Note: the PDK is modified. The flow below ran on ASAP7 with modified .lib files, in which the cells' delays, pin capacitances and power were randomly rescaled. The results are therefore not those of the original ASAP7. The other PDK files (.lef, .gds, wire RC) are unchanged.

### src/rtl/game_pkg.sv
// Shared encodings, FSM states and default timing for the reaction game.
package game_pkg;

  localparam int unsigned LFSR_W = 8;
  localparam int unsigned ACT_W  = 4;

  localparam logic [ACT_W-1:0] ACT_0    = 4'b0000;
  localparam logic [ACT_W-1:0] ACT_1    = 4'b0001;
  localparam logic [ACT_W-1:0] ACT_2    = 4'b0010;
  localparam logic [ACT_W-1:0] ACT_3    = 4'b0011;
  localparam logic [ACT_W-1:0] ACT_NONE = 4'b1111;

  typedef enum logic [2:0] {
    ST_IDLE,
    ST_PLAY,
    ST_GAP,
    ST_OVER,
    ST_WIN
  } state_e;

  localparam int unsigned      DEF_TICKS_PER_WIN     = 30;
  localparam int unsigned      DEF_WIN_STEP          = 5;
  localparam int unsigned      DEF_ACTIONS_PER_LEVEL = 8;
  localparam int unsigned      DEF_NUM_LEVELS        = 4;
  localparam int unsigned      DEF_GAP_TICKS         = 10;
  localparam int unsigned      DEF_MAX_WRONG         = 5;
  localparam logic [LFSR_W-1:0] DEF_LFSR_SEED        = 8'hA5;

  // Fibonacci step for x^8+x^6+x^5+x^4+1 (taps on bits 7,5,4,3).
  function automatic logic [LFSR_W-1:0] lfsr_next(input logic [LFSR_W-1:0] q);
    return {q[6:0], q[7] ^ q[5] ^ q[4] ^ q[3]};
  endfunction

endpackage

### src/rtl/lfsr8.sv
// Free-running 8-bit LFSR; the seed must be nonzero or the register locks up.
module lfsr8
  import game_pkg::*;
#(
  parameter logic [LFSR_W-1:0] SEED = DEF_LFSR_SEED
) (
  input  logic              clk,
  input  logic              rst_n,
  output logic [LFSR_W-1:0] q
);

  always_ff @(posedge clk or negedge rst_n) begin
    if (!rst_n) q <= SEED;
    else        q <= lfsr_next(q);
  end

endmodule

### src/rtl/action_sequencer.sv
// Drives direction prompts, window timing and level progression for the judge,
// and ends the game once the judge's mistake count grows by MAX_WRONG.
module action_sequencer
  import game_pkg::*;
#(
  parameter int unsigned       TICKS_PER_WIN     = DEF_TICKS_PER_WIN,
  parameter int unsigned       WIN_STEP          = DEF_WIN_STEP,
  parameter int unsigned       ACTIONS_PER_LEVEL = DEF_ACTIONS_PER_LEVEL,
  parameter int unsigned       NUM_LEVELS        = DEF_NUM_LEVELS,
  parameter int unsigned       GAP_TICKS         = DEF_GAP_TICKS,
  parameter int unsigned       MAX_WRONG         = DEF_MAX_WRONG,
  parameter logic [LFSR_W-1:0] LFSR_SEED         = DEF_LFSR_SEED
) (
  input  logic             clk,
  input  logic             rst_n,
  input  logic             start,
  input  logic [7:0]       wrong_time,
  output logic             level,
  output logic [ACT_W-1:0] action,
  output logic [7:0]       count,
  output logic [1:0]       level_num,
  output logic             win_tick,
  output logic             game_over,
  output logic             game_win
);

  localparam int unsigned TICK_W = 8;
  localparam int unsigned WIDX_W = 8;
  localparam int unsigned MIS_W  = 8;

  state_e              state_q, state_n;
  logic [TICK_W-1:0]   tick_q, tick_n;
  logic [WIDX_W-1:0]   widx_q, widx_n;
  logic [MIS_W-1:0]    wrong_base_q, wrong_base_n;
  logic                level_n, win_tick_n, game_over_n, game_win_n;
  logic [ACT_W-1:0]    action_n;
  logic [7:0]          count_n;
  logic [1:0]          level_num_n;
  logic [LFSR_W-1:0]   lfsr_q;
  logic [ACT_W-1:0]    new_act;
  logic [MIS_W-1:0]    mistakes;
  logic                win_end, last_win, lfsr_unused;

  lfsr8 #(.SEED(LFSR_SEED)) u_lfsr (
    .clk   (clk),
    .rst_n (rst_n),
    .q     (lfsr_q)
  );

  // Window length shrinks by WIN_STEP each level.
  function automatic logic [TICK_W-1:0] win_len(input logic [1:0] lvl);
    return TICK_W'(TICKS_PER_WIN - WIN_STEP * 32'(lvl));
  endfunction

  assign new_act     = {2'b00, lfsr_q[1:0]};
  assign lfsr_unused = ^lfsr_q[LFSR_W-1:2];
  assign mistakes    = wrong_time - wrong_base_q;
  assign win_end     = (tick_q == win_len(level_num) - TICK_W'(1));
  assign last_win    = (widx_q == WIDX_W'(ACTIONS_PER_LEVEL - 1));

  always_comb begin
    state_n      = state_q;
    tick_n       = tick_q;
    widx_n       = widx_q;
    wrong_base_n = wrong_base_q;
    level_n      = level;
    action_n     = action;
    count_n      = count;
    level_num_n  = level_num;
    game_over_n  = game_over;
    game_win_n   = game_win;
    win_tick_n   = 1'b0;

    unique case (state_q)
      ST_IDLE, ST_OVER, ST_WIN: begin
        if (start) begin
          state_n      = ST_PLAY;
          wrong_base_n = wrong_time;
          count_n      = '0;
          level_num_n  = '0;
          tick_n       = '0;
          widx_n       = '0;
          action_n     = new_act;
          level_n      = 1'b1;
          game_over_n  = 1'b0;
          game_win_n   = 1'b0;
        end
      end
      ST_PLAY: begin
        // Mistake limit wins over any window or level boundary this cycle.
        if (mistakes >= MIS_W'(MAX_WRONG)) begin
          state_n     = ST_OVER;
          level_n     = 1'b0;
          action_n    = ACT_NONE;
          game_over_n = 1'b1;
        end else if (win_end) begin
          tick_n  = '0;
          count_n = count + 8'd1;
          if (!last_win) begin
            widx_n   = widx_q + WIDX_W'(1);
            action_n = new_act;
          end else if (level_num == 2'(NUM_LEVELS - 1)) begin
            state_n    = ST_WIN;
            level_n    = 1'b0;
            action_n   = ACT_NONE;
            game_win_n = 1'b1;
          end else begin
            state_n  = ST_GAP;
            level_n  = 1'b0;
            action_n = ACT_NONE;
          end
        end else begin
          tick_n = tick_q + TICK_W'(1);
        end
      end
      ST_GAP: begin
        if (tick_q == TICK_W'(GAP_TICKS - 1)) begin
          state_n     = ST_PLAY;
          level_num_n = level_num + 2'd1;
          tick_n      = '0;
          widx_n      = '0;
          action_n    = new_act;
          level_n     = 1'b1;
        end else begin
          tick_n = tick_q + TICK_W'(1);
        end
      end
      default: state_n = ST_IDLE;
    endcase

    // Registered pulse lands on the cycle where tick sits at the window's last value.
    win_tick_n = (state_n == ST_PLAY) && (tick_n == win_len(level_num_n) - TICK_W'(1));
  end

  always_ff @(posedge clk or negedge rst_n) begin
    if (!rst_n) begin
      state_q      <= ST_IDLE;
      tick_q       <= '0;
      widx_q       <= '0;
      wrong_base_q <= '0;
      level        <= 1'b0;
      action       <= ACT_NONE;
      count        <= '0;
      level_num    <= '0;
      win_tick     <= 1'b0;
      game_over    <= 1'b0;
      game_win     <= 1'b0;
    end else begin
      state_q      <= state_n;
      tick_q       <= tick_n;
      widx_q       <= widx_n;
      wrong_base_q <= wrong_base_n;
      level        <= level_n;
      action       <= action_n;
      count        <= count_n;
      level_num    <= level_num_n;
      win_tick     <= win_tick_n;
      game_over    <= game_over_n;
      game_win     <= game_win_n;
    end
  end

endmodule

### config.mk
export PLATFORM = asap7
export DESIGN_NAME = action_sequencer
export DESIGN_NICKNAME = d
export VERILOG_FILES = /design/src/rtl/game_pkg.sv /design/src/rtl/lfsr8.sv /design/src/rtl/action_sequencer.sv
export SDC_FILE = /design/constraint.sdc
export NUM_CORES = 1
export LEC_CHECK = 0
export BUFFER_PORTS_ARGS = -buffer_cell BUFx2_ASAP7_75t_R
export CAP_MARGIN = 10
export CORE_MARGIN = 1
export CORE_UTILIZATION = 45
export CORNER = WC
export CTS_CLUSTER_DIAMETER = 20
export CTS_CLUSTER_SIZE = 25
export DETAILED_ROUTE_END_ITERATION = 6
export HOLD_SLACK_MARGIN = 5.0
export SLEW_MARGIN = 20
export SYNTH_ARGS = -nofsm -noshare
export SYNTH_HDL_FRONTEND = slang
export SYNTH_SLANG_ARGS = --single-unit
export WC_NLDM_LIB_FILES = /design/modified/asap7sc7p5t_AO_RVT_SS_nldm_211120.lib /design/modified/asap7sc7p5t_INVBUF_RVT_SS_nldm_220122.lib /design/modified/asap7sc7p5t_OA_RVT_SS_nldm_211120.lib /design/modified/asap7sc7p5t_SIMPLE_RVT_SS_nldm_211120.lib /design/modified/asap7sc7p5t_SEQ_RVT_SS_nldm_220123.lib
### constraint.sdc
# times in ps, capacitances in fF
create_clock -name clk -period 1080 [get_ports clk]
set_input_delay 108 -clock clk [delete_from_list [all_inputs] [get_ports clk]]
set_output_delay 108 -clock clk [all_outputs]
set_load 5 [all_outputs]
### asap7_excerpts/config.mk
# Some lines of asap7/config.mk
# The design's config.mk overrides what is set with ?=.
export DONT_USE_CELLS          = *x1p*_ASAP7* *xp*_ASAP7*
export DONT_USE_CELLS          += SDF* ICG*
export IO_PLACER_H             ?= M4
export IO_PLACER_V             ?= M5
export PLACE_DENSITY ?= 0.60
export MIN_ROUTING_LAYER       ?= M2
export MIN_CLK_ROUTING_LAYER   ?= M4
export MAX_ROUTING_LAYER       ?= M7
### asap7_excerpts/tech.lef
# Some lines of asap7/lef/asap7_tech_1x_201209.lef
LAYER M2
  TYPE ROUTING ;
  DIRECTION HORIZONTAL ;
  WIDTH 0.018 ;
  PITCH 0.045 0.036 ;
END M2
LAYER M3
  TYPE ROUTING ;
  DIRECTION VERTICAL ;
  PITCH 0.036 ;
  WIDTH 0.018 ;
END M3
LAYER M4
  TYPE ROUTING ;
  DIRECTION HORIZONTAL ;
  PITCH 0.048 ;
  WIDTH 0.024 ;
END M4
LAYER M5
  TYPE ROUTING ;
  DIRECTION VERTICAL ;
  PITCH 0.048 ;
  WIDTH 0.024 ;
END M5
LAYER M6
  TYPE ROUTING ;
  DIRECTION HORIZONTAL ;
  PITCH 0.064 ;
  WIDTH 0.032 ;
END M6
LAYER M7
  TYPE ROUTING ;
  DIRECTION VERTICAL ;
  PITCH 0.064 ;
  WIDTH 0.032 ;
  TYPE ROUTING ;
  DIRECTION VERTICAL ;
END M7
# Some lines of asap7/lef/asap7sc7p5t_28_R_1x_220121a.lef
SITE asap7sc7p5t
  CLASS CORE ;
  SIZE 0.054 BY 0.270 ;
END asap7sc7p5t
### asap7_excerpts/setRC.tcl
# Some lines of asap7/setRC.tcl
# kohm/um and fF/um, for estimates until the routed wires are extracted.
set_layer_rc -layer M2 -resistance 4.62311E-02 -capacitance 1.84542E-01
set_layer_rc -layer M3 -resistance 3.63251E-02 -capacitance 1.53955E-01
set_layer_rc -layer M4 -resistance 2.03083E-02 -capacitance 1.89434E-01
set_layer_rc -layer M5 -resistance 1.93005E-02 -capacitance 1.71593E-01
set_layer_rc -layer M6 -resistance 1.18619E-02 -capacitance 1.76146E-01
set_layer_rc -layer M7 -resistance 1.25311E-02 -capacitance 1.47030E-01
set_wire_rc -signal -resistance 3.23151E-02 -capacitance 1.73323E-01
set_wire_rc -clock -resistance 5.13971E-02 -capacitance 1.44549E-01
### asap7_excerpts/modified/cells.lib
/* modified .lib (not the original values) */
/* Excerpt of the modified library that the flow read. It holds, for a selection of cell families,
   the type with the most instances after synthesis of the first run. Some cells of the worst setup
   path after synthesis of the first run are included. Delay tables are given for some arcs of that
   path, cut to the rows and columns near its slews and loads. Of an arc's conditions, only those
   that set its delay on the path are kept. Further tables are examples, with their first few index
   points only. Units and nominal conditions, the same in each file, are given once. Other cells,
   attributes and tables are omitted. */
/* /design/modified/asap7sc7p5t_AO_RVT_SS_nldm_211120.lib (modified) */
library (asap7sc7p5t_AO_RVT_SS_nldm_211120) {
  delay_model : table_lookup;
  capacitive_load_unit (1,ff);
  leakage_power_unit : "1pW";
  time_unit : "1ps";
  voltage_unit : "1V";
  nom_voltage : 0.63;
  lu_table_template (delay_template_7x7_x1) {
    variable_1 : input_net_transition;
    variable_2 : total_output_net_capacitance;
  }
  cell (AO211x2_ASAP7_75t_R) {
    area : 0.23328;
    pin (Y) {
      direction : output;
      function : "(A1 * A2) + (B) + (C)";
      max_capacitance : 92.16;
      timing () {
        related_pin : "A1";
        timing_sense : positive_unate;
        timing_type : combinational;
        cell_fall (delay_template_7x7_x1) {
          index_1 ("20, 40");
          index_2 ("2.88, 5.76");
          values ( \
            "50.511, 60.2554", \
            "54.564, 64.2781" \
          );
        }
      }
    }
    pin (A1) {
      direction : input;
      capacitance : 0.742319;
    }
    pin (A2) {
      direction : input;
      capacitance : 0.698701;
    }
    pin (B) {
      direction : input;
      capacitance : 0.675842;
    }
    pin (C) {
      direction : input;
      capacitance : 0.710802;
    }
  }
  cell (AO21x1_ASAP7_75t_R) {
    area : 0.08748;
    leakage_power () {
      value : 686.095;
    }
    pin (Y) {
      direction : output;
      function : "(A1 * A2) + (B)";
      max_capacitance : 46.08;
    }
    pin (A1) {
      direction : input;
      capacitance : 0.452765;
    }
    pin (A2) {
      direction : input;
      capacitance : 0.464862;
    }
    pin (B) {
      direction : input;
      capacitance : 0.465644;
    }
  }
}
/* /design/modified/asap7sc7p5t_INVBUF_RVT_SS_nldm_220122.lib (modified) */
library (asap7sc7p5t_INVBUF_RVT_SS_nldm_211120) {
  lu_table_template (delay_template_7x7_x1) {
    variable_1 : input_net_transition;
    variable_2 : total_output_net_capacitance;
  }
  cell (BUFx2_ASAP7_75t_R) {
    area : 0.0729;
    leakage_power () {
      value : 905.232;
    }
    pin (Y) {
      direction : output;
      function : "A";
      max_capacitance : 92.16;
      timing () {
        related_pin : "A";
        timing_sense : positive_unate;
        timing_type : combinational;
        cell_rise (delay_template_7x7_x1) {
          index_1 ("5, 10");
          index_2 ("1.44, 2.88, 5.76");
          values ( \
            "29.7767, 36.2399, 48.0258", \
            "32.0911, 38.5832, 50.2479" \
          );
        }
      }
    }
    pin (A) {
      direction : input;
      capacitance : 0.44572;
    }
  }
  cell (INVx1_ASAP7_75t_R) {
    area : 0.04374;
    leakage_power () {
      value : 551.583;
    }
    pin (Y) {
      direction : output;
      function : "!A";
      max_capacitance : 46.08;
      timing () {
        related_pin : "A";
        timing_sense : negative_unate;
        timing_type : combinational;
        cell_rise (delay_template_7x7_x1) {
          index_1 ("5, 10, 20");
          index_2 ("0.72, 1.44, 2.88");
          values ( \
            "12.2213, 17.9867, 29.3708", \
            "14.3978, 20.2029, 31.6001", \
            "18.7083, 24.6354, 36.0582" \
          );
        }
      }
    }
    pin (A) {
      direction : input;
      capacitance : 0.509314;
    }
  }
}
/* /design/modified/asap7sc7p5t_OA_RVT_SS_nldm_211120.lib (modified) */
library (asap7sc7p5t_OA_RVT_SS_nldm_211120) {
  lu_table_template (delay_template_7x7_x1) {
    variable_1 : input_net_transition;
    variable_2 : total_output_net_capacitance;
  }
  power_lut_template (power_template_7x7_x1) {
    variable_1 : input_transition_time;
    variable_2 : total_output_net_capacitance;
  }
  cell (OA21x2_ASAP7_75t_R) {
    area : 0.10206;
    leakage_power () {
      value : 973.315;
    }
    pin (Y) {
      direction : output;
      function : "(A1 * B) + (A2 * B)";
      max_capacitance : 92.16;
      timing () {
        related_pin : "A1";
        timing_sense : positive_unate;
        timing_type : combinational;
        cell_rise (delay_template_7x7_x1) {
          index_1 ("5, 10, 20");
          index_2 ("1.44, 2.88");
          values ( \
            "35.9348, 42.8394", \
            "37.7568, 44.6709", \
            "41.865, 48.7462" \
          );
        }
      }
      internal_power () {
        related_pin : "B";
        when : "(!A1 * A2)";
        rise_power (power_template_7x7_x1) {
          index_1 ("5, 10");
          index_2 ("1.44, 2.88");
          values ( \
            "0.174821, 0.1825", \
            "0.172375, 0.179784" \
          );
        }
      }
    }
    pin (A1) {
      direction : input;
      capacitance : 0.451444;
    }
    pin (A2) {
      direction : input;
      capacitance : 0.477773;
    }
    pin (B) {
      direction : input;
      capacitance : 0.467815;
    }
  }
}
/* /design/modified/asap7sc7p5t_SIMPLE_RVT_SS_nldm_211120.lib (modified) */
library (asap7sc7p5t_SIMPLE_RVT_SS_nldm_211120) {
  lu_table_template (delay_template_7x7_x1) {
    variable_1 : input_net_transition;
    variable_2 : total_output_net_capacitance;
  }
  power_lut_template (power_template_7x7_x1) {
    variable_1 : input_transition_time;
    variable_2 : total_output_net_capacitance;
  }
  cell (AND2x2_ASAP7_75t_R) {
    area : 0.08748;
    leakage_power () {
      value : 1761.6;
    }
    pin (Y) {
      direction : output;
      function : "(A * B)";
      max_capacitance : 92.16;
    }
    pin (A) {
      direction : input;
      capacitance : 0.393796;
    }
    pin (B) {
      direction : input;
      capacitance : 0.431541;
    }
  }
  cell (AND5x2_ASAP7_75t_R) {
    area : 0.2916;
    pin (Y) {
      direction : output;
      function : "(A * B * C * D * E)";
      max_capacitance : 368.64;
      timing () {
        related_pin : "E";
        timing_sense : positive_unate;
        timing_type : combinational;
        cell_rise (delay_template_7x7_x1) {
          index_1 ("10, 20, 40, 80");
          index_2 ("5.76, 11.52");
          values ( \
            "111.67, 142.409", \
            "115.217, 146.065", \
            "121.04, 151.807", \
            "130.243, 161.199" \
          );
        }
      }
    }
    pin (A) {
      direction : input;
      capacitance : 0.819116;
    }
    pin (B) {
      direction : input;
      capacitance : 0.778891;
    }
    pin (C) {
      direction : input;
      capacitance : 0.802837;
    }
    pin (D) {
      direction : input;
      capacitance : 0.776147;
    }
    pin (E) {
      direction : input;
      capacitance : 0.763902;
    }
  }
  cell (MAJx2_ASAP7_75t_R) {
    area : 0.13122;
    leakage_power () {
      value : 1668.2;
    }
    pin (Y) {
      direction : output;
      function : "(A * B) + (A * C) + (B * C)";
      max_capacitance : 92.16;
      timing () {
        related_pin : "A";
        timing_sense : positive_unate;
        timing_type : combinational;
        cell_rise (delay_template_7x7_x1) {
          index_1 ("5, 10");
          index_2 ("1.44, 2.88");
          values ( \
            "45.3453, 53.7673", \
            "47.5266, 55.9252" \
          );
        }
      }
    }
    pin (A) {
      direction : input;
      capacitance : 0.544762;
    }
    pin (B) {
      direction : input;
      capacitance : 1.02531;
    }
    pin (C) {
      direction : input;
      capacitance : 0.864969;
    }
  }
  cell (NAND2x1_ASAP7_75t_R) {
    area : 0.08748;
    leakage_power () {
      value : 591.542;
    }
    pin (Y) {
      direction : output;
      function : "(!A) + (!B)";
      max_capacitance : 46.08;
      internal_power () {
        related_pin : "B";
        rise_power (power_template_7x7_x1) {
          index_1 ("5, 10");
          index_2 ("0.72, 1.44");
          values ( \
            "0.181156, 0.186822", \
            "0.173716, 0.180811" \
          );
        }
      }
    }
    pin (A) {
      direction : input;
      capacitance : 0.795413;
    }
    pin (B) {
      direction : input;
      capacitance : 0.795022;
    }
  }
  cell (NAND3x2_ASAP7_75t_R) {
    area : 0.2916;
    pin (Y) {
      direction : output;
      function : "(!A) + (!B) + (!C)";
      max_capacitance : 92.16;
      timing () {
        related_pin : "C";
        timing_sense : negative_unate;
        timing_type : combinational;
        cell_fall (delay_template_7x7_x1) {
          index_1 ("20, 40, 80, 160");
          index_2 ("1.44, 2.88, 5.76");
          values ( \
            "18.8373, 22.4515, 29.492", \
            "22.599, 26.6737, 34.2254", \
            "27.6117, 32.4405, 41.1105", \
            "33.037, 39.6204, 50.6666" \
          );
        }
      }
    }
    pin (A) {
      direction : input;
      capacitance : 2.12183;
    }
    pin (B) {
      direction : input;
      capacitance : 2.07197;
    }
    pin (C) {
      direction : input;
      capacitance : 1.89739;
    }
  }
  cell (NOR2x1_ASAP7_75t_R) {
    area : 0.08748;
    leakage_power () {
      value : 757.417;
    }
    pin (Y) {
      direction : output;
      function : "(!A * !B)";
      max_capacitance : 46.08;
      timing () {
        related_pin : "A";
        timing_sense : negative_unate;
        timing_type : combinational;
        cell_rise (delay_template_7x7_x1) {
          index_1 ("5, 10");
          index_2 ("0.72, 1.44, 2.88");
          values ( \
            "16.0364, 21.384, 31.9625", \
            "17.9133, 23.3006, 33.9226" \
          );
        }
      }
    }
    pin (A) {
      direction : input;
      capacitance : 0.78037;
    }
    pin (B) {
      direction : input;
      capacitance : 0.793193;
    }
  }
  cell (OR3x1_ASAP7_75t_R) {
    area : 0.08748;
    leakage_power () {
      value : 697.009;
    }
    pin (Y) {
      direction : output;
      function : "(A) + (B) + (C)";
      max_capacitance : 46.08;
      timing () {
        related_pin : "C";
        timing_sense : positive_unate;
        timing_type : combinational;
        cell_fall (delay_template_7x7_x1) {
          index_1 ("40, 80");
          index_2 ("0.72, 1.44, 2.88, 5.76");
          values ( \
            "73.943, 82.1043, 95.4208, 118.389", \
            "82.6752, 91.1557, 104.796, 127.986" \
          );
        }
      }
    }
    pin (A) {
      direction : input;
      capacitance : 0.516228;
    }
    pin (B) {
      direction : input;
      capacitance : 0.480249;
    }
    pin (C) {
      direction : input;
      capacitance : 0.480739;
    }
  }
  cell (TIEHIx1_ASAP7_75t_R) {
    area : 0.04374;
    leakage_power () {
      value : 0.507834;
    }
    pin (H) {
      direction : output;
      function : "1";
    }
  }
  cell (XNOR2x1_ASAP7_75t_R) {
    area : 0.17496;
    pin (Y) {
      direction : output;
      function : "(A * B) + (!A * !B)";
      max_capacitance : 46.08;
      timing () {
        related_pin : "B";
        timing_sense : negative_unate;
        timing_type : combinational;
        when : "!A";
        cell_rise (delay_template_7x7_x1) {
          index_1 ("10, 20, 40, 80");
          index_2 ("0.72, 1.44");
          values ( \
            "15.7435, 20.3728", \
            "18.2414, 22.8709", \
            "22.2275, 27.5638", \
            "27.5887, 34.1425" \
          );
        }
      }
    }
    pin (A) {
      direction : input;
      capacitance : 1.3931;
    }
    pin (B) {
      direction : input;
      capacitance : 1.40192;
    }
  }
  cell (XNOR2x2_ASAP7_75t_R) {
    area : 0.16038;
    leakage_power () {
      value : 1771.18;
    }
    pin (Y) {
      direction : output;
      function : "(A * B) + (!A * !B)";
      max_capacitance : 92.16;
    }
    pin (A) {
      direction : input;
      capacitance : 0.902191;
    }
    pin (B) {
      direction : input;
      capacitance : 0.858791;
    }
  }
}
/* /design/modified/asap7sc7p5t_SEQ_RVT_SS_nldm_220123.lib (modified) */
library (asap7sc7p5t_SEQ_RVT_SS_nldm_220123) {
  lu_table_template (delay_template_7x7) {
    variable_1 : input_net_transition;
    variable_2 : total_output_net_capacitance;
  }
  power_lut_template (passive_power_template_7x1) {
    variable_1 : input_transition_time;
  }
  cell (DFFASRHQNx1_ASAP7_75t_R) {
    area : 0.37908;
    leakage_power () {
      value : 2162.37;
    }
    pin (QN) {
      direction : output;
      function : "IQN";
      max_capacitance : 46.08;
      timing () {
        related_pin : "CLK";
        timing_sense : non_unate;
        timing_type : rising_edge;
        cell_fall (delay_template_7x7) {
          index_1 ("5, 10");
          index_2 ("2.88, 5.76");
          values ( \
            "115.322, 138.133", \
            "117.383, 140.177" \
          );
        }
      }
    }
    pin (CLK) {
      direction : input;
      capacitance : 0.355865;
      internal_power () {
        when : "(!D * !RESETN * !SETN * !QN)";
        rise_power (passive_power_template_7x1) {
          index_1 ("5, 10");
          values ( \
            "0.171937, 0.170664" \
          );
        }
      }
    }
    pin (D) {
      direction : input;
      capacitance : 0.432805;
    }
    pin (RESETN) {
      direction : input;
      capacitance : 0.5773;
    }
    pin (SETN) {
      direction : input;
      capacitance : 0.841656;
    }
    ff (IQN,IQNN) {
      clear : "!SETN";
      clocked_on : "CLK";
      next_state : "!D";
      preset : "!RESETN";
    }
  }
}
# results with the modified .lib
# Yosys cells after proc, flatten, opt, wreduce, memory -nomap -nowiden
# Cells that the tools add are included.
dict set report classes {
  n_addsub 9
  multipliers 2
  order_cmp 1
  n_eq_ne 20
  n_mux 44
  bitwise_logic 3
  n_reduce_logical 12
}
# op n
set op_table {}
lappend op_table {{8-bit 2-to-1 mux} 11}
lappend op_table {{8-bit case mux with 3 select lines} 2}
lappend op_table {{8-bit by 1-bit adder with 8-bit output, second input constant} 3}
lappend op_table {{4-bit 2-to-1 mux} 5}
lappend op_table {{3-bit 2-to-1 mux} 6}
lappend op_table {{8-bit equality test} 2}
lappend op_table {{2-bit != test, second input constant} 8}
lappend op_table {{8-bit case mux with 2 select lines} 1}
lappend op_table {{6-bit by 2-bit subtractor with 7-bit output, second input constant} 2}
lappend op_table {{4-bit case mux with 3 select lines} 1}
lappend op_table {{6-bit AND reduction} 2}
lappend op_table {{5-bit by 5-bit subtractor with 6-bit output, first input constant} 2}
lappend op_table {{1-bit 2-to-1 mux} 11}
lappend op_table {{3-bit by 2-bit multiplier with 5-bit output, first input constant} 2}
lappend op_table {{3-bit case mux with 3 select lines} 1}
lappend op_table {{8-bit by 3-bit equality test with 1-bit output, second input constant} 1}
lappend op_table {{8-bit by 4-bit equality test with 1-bit output, second input constant} 1}
lappend op_table {{8-bit by 3-bit greater-or-equal comparator with 1-bit output, second input constant} 1}
lappend op_table {{4-bit AND reduction} 2}
lappend op_table {{8-bit subtractor} 1}
lappend op_table {{3-bit by 1-bit equality test with 1-bit output, second input constant} 2}
lappend op_table {{3-bit by 2-bit equality test with 1-bit output, second input constant} 2}
lappend op_table {{3-bit != test, second input constant} 2}
lappend op_table {{5-bit AND reduction} 1}
lappend op_table {{15 further kinds} 19}
dict set report totals {
  register_bits 53
  inputBits 11
  output_inout_bits 18
  wordCells 103
}

# Depth between registers and ports, before layout
# Gate-level depths: netlist of the first run.
dict set report logic_depth {
  depth_word 9
  ltp_mapped 13
  mapped_depth_nobuf 12
}

# By module
# A second synthesis of the first run with hierarchy kept.
dict set report unflattened {
  hier_cells 361
  hier_area_um2 50.199
}
# mod instances cells_each area_per_inst_um2 seq_area_each_um2
set modules_own_cells {}
lappend modules_own_cells {action_sequencer 1 341 46.248 16.680}
lappend modules_own_cells {lfsr8 1 20 3.951 3.033}

# Worst setup path after synthesis of the first run
# OpenSTA, ideal clock, no wires.
dict set report synth_path {
  kind {reg-to-reg}
  startpoint {register wrong_base_q[0]}
  endpoint {register count[7]}
  arrival_time_ps 810.3
  setup_slack_ps 231.0
  stages_incl_launch_ff 12
  synth_period_minus_slack_ps 849.0
  cell_sequence {DFFASRHQNx1 -> OR3x1 -> AO211x2 -> AO21x2 -> XNOR2x1 -> AND5x2 -> NAND3x2 -> AO21x2 -> OR5x1 -> OR3x1 -> XNOR2x1 -> AND2x4}
}
dict set report synth_between {
  elab_chain_cells 4
}
# element line
set synth_rtl {}
lappend synth_rtl {{start, declared} action_sequencer.sv:34} ;# logic [MIS_W-1:0] wrong_base_q, wrong_base_n;
lappend synth_rtl {{start signal, assigned} action_sequencer.sv:152} ;# wrong_base_q <= wrong_base_n;
lappend synth_rtl {{8-bit subtractor} action_sequencer.sv:57} ;# assign mistakes = wrong_time - wrong_base_q;
lappend synth_rtl {{8-bit by 3-bit greater-or-equal comparator with 1-bit output} action_sequencer.sv:91} ;# if (mistakes >= MIS_W'(MAX_WRONG)) begin
lappend synth_rtl {{2-bit != test (no line)} n/a}
lappend synth_rtl {{4-bit AND reduction (no line)} n/a}
lappend synth_rtl {{end signal, assigned} action_sequencer.sv:155} ;# count <= count_n;
lappend synth_rtl {{end, declared} action_sequencer.sv:20} ;# output logic [7:0] count,
# Every way passes these cells.
# A chain may end at the register's enable or synchronous reset.

# Worst setup path in the final report of the first run
dict set report layout_path {
  startpoint {register wrong_base_q[3]}
  endpoint {register count[7]}
}
# Same word-level chain as after synthesis.

# The excerpt's cells in the synthesized netlist of the first run
# cell_type n total_area_um2
set synth_cells_by_type {}
lappend synth_cells_by_type {DFFASRHQNx1 52 19.712}
lappend synth_cells_by_type {INVx1 44 1.925}
lappend synth_cells_by_type {NAND2x1 27 2.362}
lappend synth_cells_by_type {AO21x1 21 1.837}
lappend synth_cells_by_type {OA21x2 19 1.939}
lappend synth_cells_by_type {AND2x2 19 1.662}
lappend synth_cells_by_type {OR3x1 17 1.487}
lappend synth_cells_by_type {BUFx2 11 0.802}
lappend synth_cells_by_type {XNOR2x2 9 1.443}
lappend synth_cells_by_type {NOR2x1 7 0.612}
lappend synth_cells_by_type {MAJx2 3 0.394}
lappend synth_cells_by_type {NAND3x2 2 0.583}
lappend synth_cells_by_type {XNOR2x1 2 0.350}
lappend synth_cells_by_type {AND5x2 1 0.292}
lappend synth_cells_by_type {AO211x2 1 0.233}
lappend synth_cells_by_type {TIEHIx1 1 0.044}
lappend synth_cells_by_type {{other types (27)} 113 13.836}
lappend synth_cells_by_type {total 349 49.514}

# Slew, load and delay along the worst setup path after synthesis of the first run
# OpenSTA, ideal clock, no wires.
dict set report synth_launch {
  kind {reg-to-reg}
  launch_clk_at_ps 0.0
}
# cell_type arc edges in_slew_ps output_load_fF arc_delay_ps t_out_ps
set synth_path_arcs {}
lappend synth_path_arcs {DFFASRHQNx1 CLK->QN rise->fall 0.0 3.77 120.3 120.3}
lappend synth_path_arcs {OR3x1 C->Y fall->fall 76.0 0.74 82.1 202.4}
lappend synth_path_arcs {AO211x2 A1->Y fall->fall 30.1 3.31 54.0 256.4}
lappend synth_path_arcs {AO21x2 A2->Y fall->fall 29.3 1.87 50.0 306.4}
lappend synth_path_arcs {XNOR2x1 B->Y fall->rise 22.7 1.20 21.9 328.3}
lappend synth_path_arcs {AND5x2 E->Y rise->rise 29.9 3.79 107.6 435.9}
lappend synth_path_arcs {NAND3x2 C->Y rise->fall 62.3 2.18 27.7 463.6}
lappend synth_path_arcs {AO21x2 A2->Y fall->fall 29.9 2.47 52.7 516.4}
lappend synth_path_arcs {OR5x1 E->Y fall->fall 27.2 2.46 133.0 649.4}
lappend synth_path_arcs {OR3x1 C->Y fall->fall 66.5 1.84 91.9 741.3}
lappend synth_path_arcs {XNOR2x1 B->Y fall->rise 45.6 0.80 23.6 764.9}
lappend synth_path_arcs {AND2x4 B->Y rise->rise 31.5 0.43 45.5 810.3}
dict set report synth_capture {
  arrival_time_ps 810.3
  t_required_ps 1041.3
  setup_slack_ps 230.9
}

# results with the modified .lib
==> summary.md, run 1 <==
| Metric | Value |
|---|---|
| Status | `finished clean` |
| Num CTS Buffers | `5` |
| Finished Core Util | `52.03%` |
| Core area | `106.9 sq um` |
| Top cell type's share of synthesized area | `39.81%` |
| Leak | `0.3178 uW` |
| Share of layout cells above drive strength 1 | `30.42%` |
| IO Port Bufs | `28` |
| Vias after detailed routing | `3,222` |
| Worst flop-to-flop path startpoint | `wrong_base_q[3]$_DFFE_PN0P_` |
| H-tree levels | `2` |
| DR WL/cell | `1.668 um` |
| TritonRoute pass-1 iters | `4` |
| Synth Instances | `349` |
| Grt ovf | `0` |
| Worst setup SP type | `flop` |
| Largest net degree at the start of global routing | `30` |
| Cell Rows | `38` |
| Count of cell types in the netlist | `43` |
| Tot GR Track Use | `7.067%` |
| Dpl hpwl | `643.8 um` |
| Setup TNS | `0 ps` |
| Initial Util | `46.31%` |
| Die ar. | `156.0 sq um` |
| Worst setup EP type | `flop` |
| Die width | `12.49 um` |
| CTS tree | `done` |
| # clock sinks | `52` |
| Worst r2r dst | `count[7]$_DFFE_PN0P_` |
| CP required | `1158 ps` |
| Pwr dens | `2634 nW/um^2` |
| Register-to-Register Setup Slack | `151 ps` |
| Final worst path period share | `85.98%` |
| Vias in the first global route | `3,175` |
| Slew Limit Headroom | `52.86%` |
| Clk root buf | `BUFx2` |
| First-pass GRT wire length | `1435 um` |
| Dominant cell type by area after synthesis | `DFFASRHQNx1` |
| # diodes | `0` |
| Cells along the critical path | `OA211x2 -> AO21x1 -> AO21x2 -> XNOR2x1 -> AND5x2 -> NAND3x2 -> AO21x2 -> OR5x1 -> OR3x1 -> XNOR2x1 -> AND2x4` |
| Final hold slack | `21.12 ps` |
| I/O pin total | `29` |
| Crit Path Class | `flop to flop` |
| Count leader, synth | `DFFASRHQNx1` |
| Synth Register Bits | `52` |
| Final wirelength | `834 um` |
| Synth top cells by count | `DFFASRHQNx1, INVx1, NAND2x1` |
| Crit-path slowest cell | `DFFASRHQNx1` |
| Starting DRT DRC Count | `74` |
| Worst-margin pin slew | `150.8 ps` |
| CP max stage delay | `174 ps` |
| Top_reg_cell synth | `DFFASRHQNx1` |
| Layout area overhead | `12.37%` |
| RSZ-0062 raised after global routing | `false` |
| Mapped Area | `49.51 sq um` |
| Final net count | `434` |
| # setup viols final | `0` |
| Vias per inst | `6.444` |
| Buf/Inv on CP | `0` |
| Cts hold-fix bufs | `1` |
| Syn Area/Cell | `0.1419 sq um` |
| CP arrival | `1007 ps` |
| Asr flop ratio synth | `100.0%` |
| Max-Cap Viols | `0` |
| Clock latency on the worst-skew pair | `105 ps` |
| Final Hold Vio Count | `0` |
| RePlAce Congestion | `0.5872` |
| VDD IR-drop max | `0.9675 mV` |
| Cts repair resizes | `0` |
| Clk buf depth | `2` |
| Min Clock Period, post-route | `928.6 ps` |
| CTS clk-pin slew, worst paths | `83 ps` |
| Post-CTS setup buffers | `0` |
| Top cells by area, synth | `DFFASRHQNx1, NAND2x1, OA21x2, INVx1, AO21x1` |
| Final setup skew | `13.04 ps` |
| Achievable Freq | `1077 MHz` |
| R2R depth | `11` |
| CP delay by family, top | `simple AND/OR/NAND/NOR gates` |
| Chip height | `12.49 um` |
| HP Class | `input port to asynchronous set/reset pin` |
| Routed Antenna Nets | `0` |
| Worst-path maximum fanout | `9` |
| DRC | `0` |
| Yosys warning count | `1` |
| Max Transition Viols Final | `0` |
| Sequential share of the synthesized area | `39.81%` |
state kept, by name, indices dropped and copies added (netlist names), 2 cells and up:
signal / flops
count: 8
tick_q: 8
u_lfsr.q: 8
widx_q: 8
wrong_base_q: 8
action: 3
state_q: 3
level_num: 2
logic make-up (layout without fill, tap and decap cells):
| kind of cell | after synthesis | count (layout) | synth area share [%] |
|---|---|---|---|
| AO/OA/AOI/OAI | 92 | 92 | 21.55 |
| XOR/XNOR | 19 | 19 | 6.243 |
| adder cells (fa/ha/maj) | 3 | 3 | 0.7951 |
| buffers and inverters | 62 | 86 | 7.038 |
| flip-flops | 52 | 52 | 39.81 |
| other | 1 | 52 | 0.08834 |
| AND/OR/NAND/NOR | 120 | 120 | 24.47 |
where the power goes:
part           internal [uW]  switching, uW  total [uW]
sequential              34.6           9.55        44.2
combinational           40.6           42.1        83.0
clock                   6.57           12.8        19.4
how the worst max path moves through the flow:
stage | startpoint | cells past startpoint | slack [ps] | to
floorplan | wrong_base_q[0]$_DFFE_PN0P_ | 11 | 231 | count[7]$_DFFE_PN0P_
global placement | wrong_base_q[3]$_DFFE_PN0P_ | 11 | 177 | count[7]$_DFFE_PN0P_
detailed placement | wrong_base_q[3]$_DFFE_PN0P_ | 11 | 167 | count[7]$_DFFE_PN0P_
CTS | wrong_base_q[3]$_DFFE_PN0P_ | 11 | 150 | count[7]$_DFFE_PN0P_
global route | wrong_base_q[3]$_DFFE_PN0P_ | 11 | 127 | widx_q[7]$_DFFE_PN0P_
finish | wrong_base_q[3]$_DFFE_PN0P_ | 11 | 151 | count[7]$_DFFE_PN0P_
cell usage in the layout (no fill, tap or decap), drive strengths merged, types with 2 or more instances in the layout:
| cell type | n |
|---|---|
| DFFASRHQN | 52 |
| TIEHI | 52 |
| INV | 48 |
| BUF | 38 |
| NAND2 | 27 |
| AO21 | 23 |
| AND2 | 23 |
| AND3 | 20 |
| OA21 | 19 |
| OR3 | 17 |
| OAI21 | 15 |
| XNOR2 | 11 |
| XOR2 | 8 |
| OR2 | 7 |
| AOI21 | 7 |
| NOR2 | 7 |
| OA211 | 6 |
| AO22 | 6 |
| AND4 | 6 |
| NOR3 | 4 |
| MAJ | 3 |
| OAI22 | 3 |
| AO32 | 3 |
| AOI22 | 3 |
| AND5 | 3 |
| AOI211 | 2 |
| NAND3 | 2 |
| OR4 | 2 |
| OR5 | 2 |
metrics by stage:
step | power (uW) | instance area [sq um] | setup WS [ps] | instances
5_1_grt | 153.9 | 55.64 | 126.7 | 500
2_1_floorplan | 118.7 | 51.74 | 231.0 | 400
6_report | 146.5 | 55.64 | 151.4 | 500
3_5_place_dp | 128.2 | 54.81 | 166.8 | 491
4_1_cts | 147.7 | 55.64 | 149.7 | 500
3_3_place_gp | 127.6 | 54.81 | 176.8 | 491
layout make-up:
cell class | instances | area [sq um]
Clock buffer | 7 | 0.6415
Clock inverter | 1 | 0.1166
Fill cell | 594 | 51.29
Inverter | 47 | 2.100
Multi-Input combinational cell | 234 | 26.27
Sequential cell | 52 | 19.71
Tap cell | 76 | 2.216
Tie cell | 52 | 2.274
Timing Repair Buffer | 31 | 2.304
routing by layer:
metal  share of wire (%)  GRT usage, %  wire length, um
M5                   2.4         1.760               20
M6                     0             0                0
M2                    42         15.96              348
M3                    51         14.72              425
M7                     0             0                0
M4                   4.7         1.990               39
Note: power is estimated with default switching activity, not from simulation.
==> inputs of run 2 (changes only) <==
--- a/config.mk
+++ b/config.mk
@@ -13,6 +13,7 @@
 export CTS_CLUSTER_DIAMETER = 20
 export CTS_CLUSTER_SIZE = 25
 export DETAILED_ROUTE_END_ITERATION = 6
+export GPL_TIMING_DRIVEN = 0
 export HOLD_SLACK_MARGIN = 5.0
 export SLEW_MARGIN = 20
 export SYNTH_ARGS = -nofsm -noshare
# results with the modified .lib
==> summary.md, run 2 (synthesized netlist as in run 1, its figures left out) <==
| Metric | Value |
|---|---|
| Status | `finished clean` |
| CTS tree | `done` |
| RePlAce Congestion | `0.5681` |
| Final worst path period share | `83.45%` |
| Final wirelength | `857 um` |
| TritonRoute pass-1 iters | `4` |
| First-pass GRT wire length | `1428 um` |
| VDD IR-drop max | `1.152 mV` |
| HP Class | `input port to asynchronous set/reset pin` |
| # clock sinks | `52` |
| Achievable Freq | `1110 MHz` |
| Cell Rows | `38` |
| Placed cell area | `56.28 sq um` |
| Chip height | `12.49 um` |
| Worst setup EP type | `flop` |
| Max-Cap Viols | `0` |
| Pwr dens | `2621 nW/um^2` |
| Die width | `12.49 um` |
| # diodes | `0` |
| Starting DRT DRC Count | `64` |
| Die ar. | `156.0 sq um` |
| CTS clk-pin slew, worst paths | `84 ps` |
| Vias after detailed routing | `3,316` |
| Fin area | `57.11 sq um` |
| IO Port Bufs | `26` |
| CP required | `1162 ps` |
| H-tree levels | `2` |
| Largest net degree at the start of global routing | `23` |
| Crit Path Class | `flop to flop` |
| Layout area overhead | `15.34%` |
| Worst-margin pin slew | `140.3 ps` |
| Clk root buf | `BUFx2` |
| Tot GR Track Use | `7.070%` |
| Leak | `0.3341 uW` |
| DR WL/cell | `1.671 um` |
| DRC | `0` |
| Clk buf depth | `2` |
| Clock latency on the worst-skew pair | `107 ps` |
| Max Transition Viols Final | `0` |
| Filler cells | `607` |
| Worst flop-to-flop path startpoint | `wrong_base_q[2]$_DFFE_PN0P_` |
| RSZ-0062 raised after global routing | `false` |
| CP arrival | `983 ps` |
| Vias in the first global route | `3,117` |
| Num CTS Buffers | `5` |
| Slew Limit Headroom | `56.15%` |
| Routed Antenna Nets | `0` |
| Worst-path maximum fanout | `6` |
| # setup viols final | `0` |
| Most frequent cells in the layout | `DFFASRHQNx1, TIEHIx1, INVx1, BUFx2, NAND2x1` |
| Critical Path Source | `wrong_base_q[2]$_DFFE_PN0P_` |
| Final net count | `447` |
| I/O pin total | `29` |
| Dpl hpwl | `658.6 um` |
| Setup TNS | `0 ps` |
| Vias per inst | `6.464` |
| Worst setup SP type | `flop` |
| Final Hold Vio Count | `0` |
| Initial Util | `46.31%` |
| Min Clock Period, post-route | `901.3 ps` |
| Grt ovf | `0` |
| Share of layout cells above drive strength 1 | `32.49%` |
| Final setup skew | `10.87 ps` |
| Core area | `106.9 sq um` |
## run 2: where the power goes
part / total [uW] / leakage [uW] / switching, uW / internal [uW]
clock: 20.0 / 0.00641 / 13.4 / 6.60
combinational: 87.7 / 0.270 / 44.8 / 42.6
sequential: 42.0 / 0.0578 / 7.38 / 34.6
total: 150 / 0.334 / 65.5 / 83.8
## run 2: critical path: stages (launching register included)
cell and delay [ps]:
DFFASRHQNx1 155, OA221x2 84, AO211x2 54, AO21x2 53, XNOR2x1 23, AND5x2 110
NAND3x2 31, AO21x2 57, OR5x1 140, OR3x1 95, XNOR2x1 25, AND2x4 45
## run 2: path summary, 6_finish.rpt
check                                              endpoint  slack (ps)  cells past startpoint
worst max-delay path                   count[7]$_DFFE_PN0P_         179                     11
worst min-delay path                  widx_q[2]$_DFFE_PN0P_          14                      2
worst max register to register         count[7]$_DFFE_PN0P_         179                     11
worst min register to register        u_lfsr.q[7]$_DFF_PN1_          75                      1
max in group asynchronous             u_lfsr.q[2]$_DFF_PN1_         932                      3
min in group clk                wrong_base_q[4]$_DFFE_PN0P_          26                      2
## run 2: timing repair
item                      in CTS  in global routing
gates resized for setup        0                  0
hold endpoints to repair      15                  0
hold buffers                   1                  0
setup buffers                  0                  0
## run 2: area by class of cell
class,instances,area (sq um),share of cell area (%)
plain buffers,15,1.385,2.425
clock buffers,7,0.6415,1.123
clock inverters,1,0.1166,0.2042
inverters,47,2.100,3.676
multi-input cells,234,26.27,46.00
flip-flops and latches,52,19.71,34.52
well taps,76,2.216,3.881
tie cells,52,2.274,3.983
repair buffers,29,2.391,4.187
## run 2: layer usage
metal / vias up / wire [um] / track usage (%)
M3: 121 / 435 / 14.24
M7: - / 0 / 0
M1: 1298 / - / -
M2: 1875 / 345 / 16.45
M5: 0 / 25 / 1.922
M4: 22 / 51 / 1.937
M6: 0 / 0 / 0
## run 2: per-stage QoR
step	worst slack (ps)	total power, uW	util (%)	instances	hold WS, ps
after floorplan	231.0	118.7	-	400	60.44
final	178.7	149.7	53.41	513	14.45
after global routing	148.1	157.7	53.41	513	6.435
after CTS	169.9	151.2	53.41	513	9.481
after detailed placement	178.5	131.1	52.63	504	78.09
after global placement	180.8	130.0	52.24	502	77.21
==> inputs of run 3 (changes only) <==
--- a/config.mk
+++ b/config.mk
@@ -15,6 +15,7 @@
 export DETAILED_ROUTE_END_ITERATION = 6
 export GPL_TIMING_DRIVEN = 0
 export HOLD_SLACK_MARGIN = 5.0
+export PLACE_DENSITY = 0.67
 export SLEW_MARGIN = 20
 export SYNTH_ARGS = -nofsm -noshare
 export SYNTH_HDL_FRONTEND = slang
==> constraint.sdc (replaced) <==
# times in ps, capacitances in fF
create_clock -name clk -period 823 [get_ports clk]
set_input_delay 82.3 -clock clk [delete_from_list [all_inputs] [get_ports clk]]
set_output_delay 82.3 -clock clk [all_outputs]
set_load 5 [all_outputs]
# results with the modified .lib
==> summary.md, run 3 (synthesized netlist as in run 1, its figures left out) <==
| Metric | Value |
|---|---|
| DRC | `0` |
| Worst setup SP type | `flop` |
| CP required | `904 ps` |
| Slew Limit Headroom | `55.64%` |
| Clk pwr share | `12.0%` |
| Final net count | `474` |
| Final Hold Vio Count | `0` |
| Worst setup EP type | `flop` |
| Final Power | `209.4 uW` |
| H-tree levels | `2` |
| Finished Core Util | `56.18%` |
| Largest net degree at the start of global routing | `21` |
| Final setup skew | `12.67 ps` |
| Cell depth of the worst setup path | `11` |
| Grt ovf | `0` |
| Num CTS Buffers | `5` |
| Layout area overhead | `21.32%` |
| # clock sinks | `52` |
| Crit Path Class | `flop to flop` |
| Critical path endpoint | `widx_q[7]$_DFFE_PN0P_` |
| Max Transition Viols Final | `0` |
| Vias per inst | `6.435` |
| Clk buf depth | `2` |
| Starting DRT DRC Count | `98` |
| Final wirelength | `900 um` |
| R2R depth | `11` |
| TritonRoute pass-1 iters | `4` |
| DR WL/cell | `1.667 um` |
| Worst-path maximum fanout | `6` |
| Tot GR Track Use | `7.213%` |
| CTS clk-pin slew, worst paths | `86 ps` |
| Clock latency on the worst-skew pair | `108 ps` |
| Max-Cap Viols | `0` |
| VDD IR-drop max | `1.435 mV` |
| Clk root buf | `BUFx2` |
| Worst flop-to-flop path startpoint | `wrong_base_q[0]$_DFFE_PN0P_` |
| Most frequent cells in the layout | `DFFASRHQNx1, TIEHIx1, BUFx2, INVx1, NAND2x1` |
| Worst r2r dst | `widx_q[7]$_DFFE_PN0P_` |
| Vias in the first global route | `3,228` |
| # diodes | `0` |
| Die ar. | `156.0 sq um` |
| Crit-path slowest cell | `DFFASRHQNx1` |
| Combinational share of power | `62.1%` |
| Chip height | `12.49 um` |
| Failing checks | `setup timing` |
| Status | `finished with violations` |
| Seq pwr share | `25.9%` |
| Cells along the critical path | `OR3x1 -> AO211x2 -> AOI211x1 -> OA22x2 -> AND3x4 -> AND5x2 -> OR2x2 -> NAND2x2 -> OR5x1 -> XOR2x2 -> AND2x4` |
| RSZ-0062 raised after global routing | `true` |
| Final worst path period share | `102.7%` |
| Pwr dens | `3487 nW/um^2` |
| Worst-margin pin slew | `142.0 ps` |
| HP Class | `input port to flop` |
| CP delay by family, top | `simple AND/OR/NAND/NOR gates` |
| Internal power | `117.1 uW` |
| Dpl hpwl | `643.4 um` |
| First-pass GRT wire length | `1454 um` |
| CP max stage delay | `153 ps` |
| Switch Pwr | `91.99 uW` |
| Cell Rows | `38` |
| Die width | `12.49 um` |
| Worst setup margin | `-22.45 ps` |
| Critical Path Source | `wrong_base_q[0]$_DFFE_PN0P_` |
| Fin area | `60.07 sq um` |
| Switching Share | `43.92%` |
| Final hold slack | `12.53 ps` |
| Register-to-Register Setup Slack | `-22 ps` |
| Min Clock Period, post-route | `845.4 ps` |
| Core area | `106.9 sq um` |
| # setup viols final | `4` |
| Placed cell area | `56.34 sq um` |
| Leak | `0.3646 uW` |
| Vias after detailed routing | `3,475` |
| Achievable Freq | `1183 MHz` |
| Share of layout cells above drive strength 1 | `37.07%` |
| I/O pin total | `29` |
| Buf/Inv on CP | `0` |
| RePlAce Congestion | `0.5682` |
| CP arrival | `926 ps` |
| IO Port Bufs | `26` |
| CTS tree | `done` |
| Routed Antenna Nets | `0` |
| Initial Util | `46.31%` |
## run 3: changes by cell type in the layout (fill, tap and decap cells not counted), sizes merged
cell     before  now
CKINVDC       0    1
BUF          51   76
INV          48   49
## run 3: final cells by class
| cell class | count | area (sq um) |
|---|---|---|
| fillers | 584 | 46.86 |
| well taps | 76 | 2.216 |
| clock buffers | 5 | 0.3645 |
| multi-input cells | 234 | 26.70 |
| repair buffers | 56 | 4.782 |
| clock inverters | 3 | 0.5395 |
| tie cells | 52 | 2.274 |
| inverters | 47 | 2.100 |
| plain buffers | 15 | 1.385 |
| flip-flops and latches | 52 | 19.71 |
## run 3: metal layers
| layer | share of wire [%] | GRT usage [%] | wire [um] | vias to the layer above |
|---|---|---|---|---|
| M7 | 0 | 0 | 0 | - |
| M1 | - | - | - | 1352 |
| M3 | 52 | 15.52 | 466 | 166 |
| M4 | 8.6 | 2.016 | 77 | 12 |
| M2 | 38 | 16.21 | 345 | 1945 |
| M6 | 0 | 0 | 0 | 0 |
| M5 | 1.2 | 1.218 | 11 | 0 |
## run 3: worst min path at each step
stage,startpoint,endpoint,slack (ps),cells past startpoint
after global routing,start,state_q[0]$_DFF_PN0_,7,3
after global placement,u_lfsr.q[6]$_DFF_PN0_,u_lfsr.q[7]$_DFF_PN1_,77,1
after floorplan,rst_n,action[0]$_DFFE_PN1P_,35,0
final,start,state_q[0]$_DFF_PN0_,13,3
after CTS,wrong_time[7],wrong_base_q[7]$_DFFE_PN0P_,5,2
after detailed placement,u_lfsr.q[2]$_DFF_PN1_,u_lfsr.q[3]$_DFF_PN0_,77,1
## run 3: worst reg2reg max path, delay by kind of cell, from the launching register on
family | cells | stage delay (ps)
and+or+nand+nor | 7 | 483
DFF | 1 | 153
AOI/OAI and AO/OA | 3 | 128
xor gates and xnor gates | 1 | 58
## run 3: timing repair
item / CTS / global route
endpoints found under the setup margin: 6 / 11
pin swaps: 18 / 10
hold buffers: 4 / 3
setup buffers: 17 / 4
endpoints found under the hold margin: 21 / 13
gates resized for setup: 3 / 2
cloned: 0 / 0
## run 3: per-stage QoR
| step | setup TNS, ps | setup WS [ps] | std cells |
|---|---|---|---|
| finish | -62.11 | -22.45 | 540 |
| global route | -170.6 | -38.72 | 540 |
| CTS | -75.30 | -26.51 | 533 |
| detailed placement | -142.8 | -53.16 | 504 |
| global placement | -123.0 | -46.26 | 502 |
| floorplan | -20.11 | -12.52 | 400 |
## run 3: power groups by stage
stage	sequential, uW	combinational, uW	clock [uW]
6_report	54.3	130	25.2
5_1_grt	55.1	136	27.2
4_1_cts	54.2	126	25.6
3_5_place_dp	56.2	115	0
3_3_place_gp	56.1	114	0
2_1_floorplan	54.9	101	0
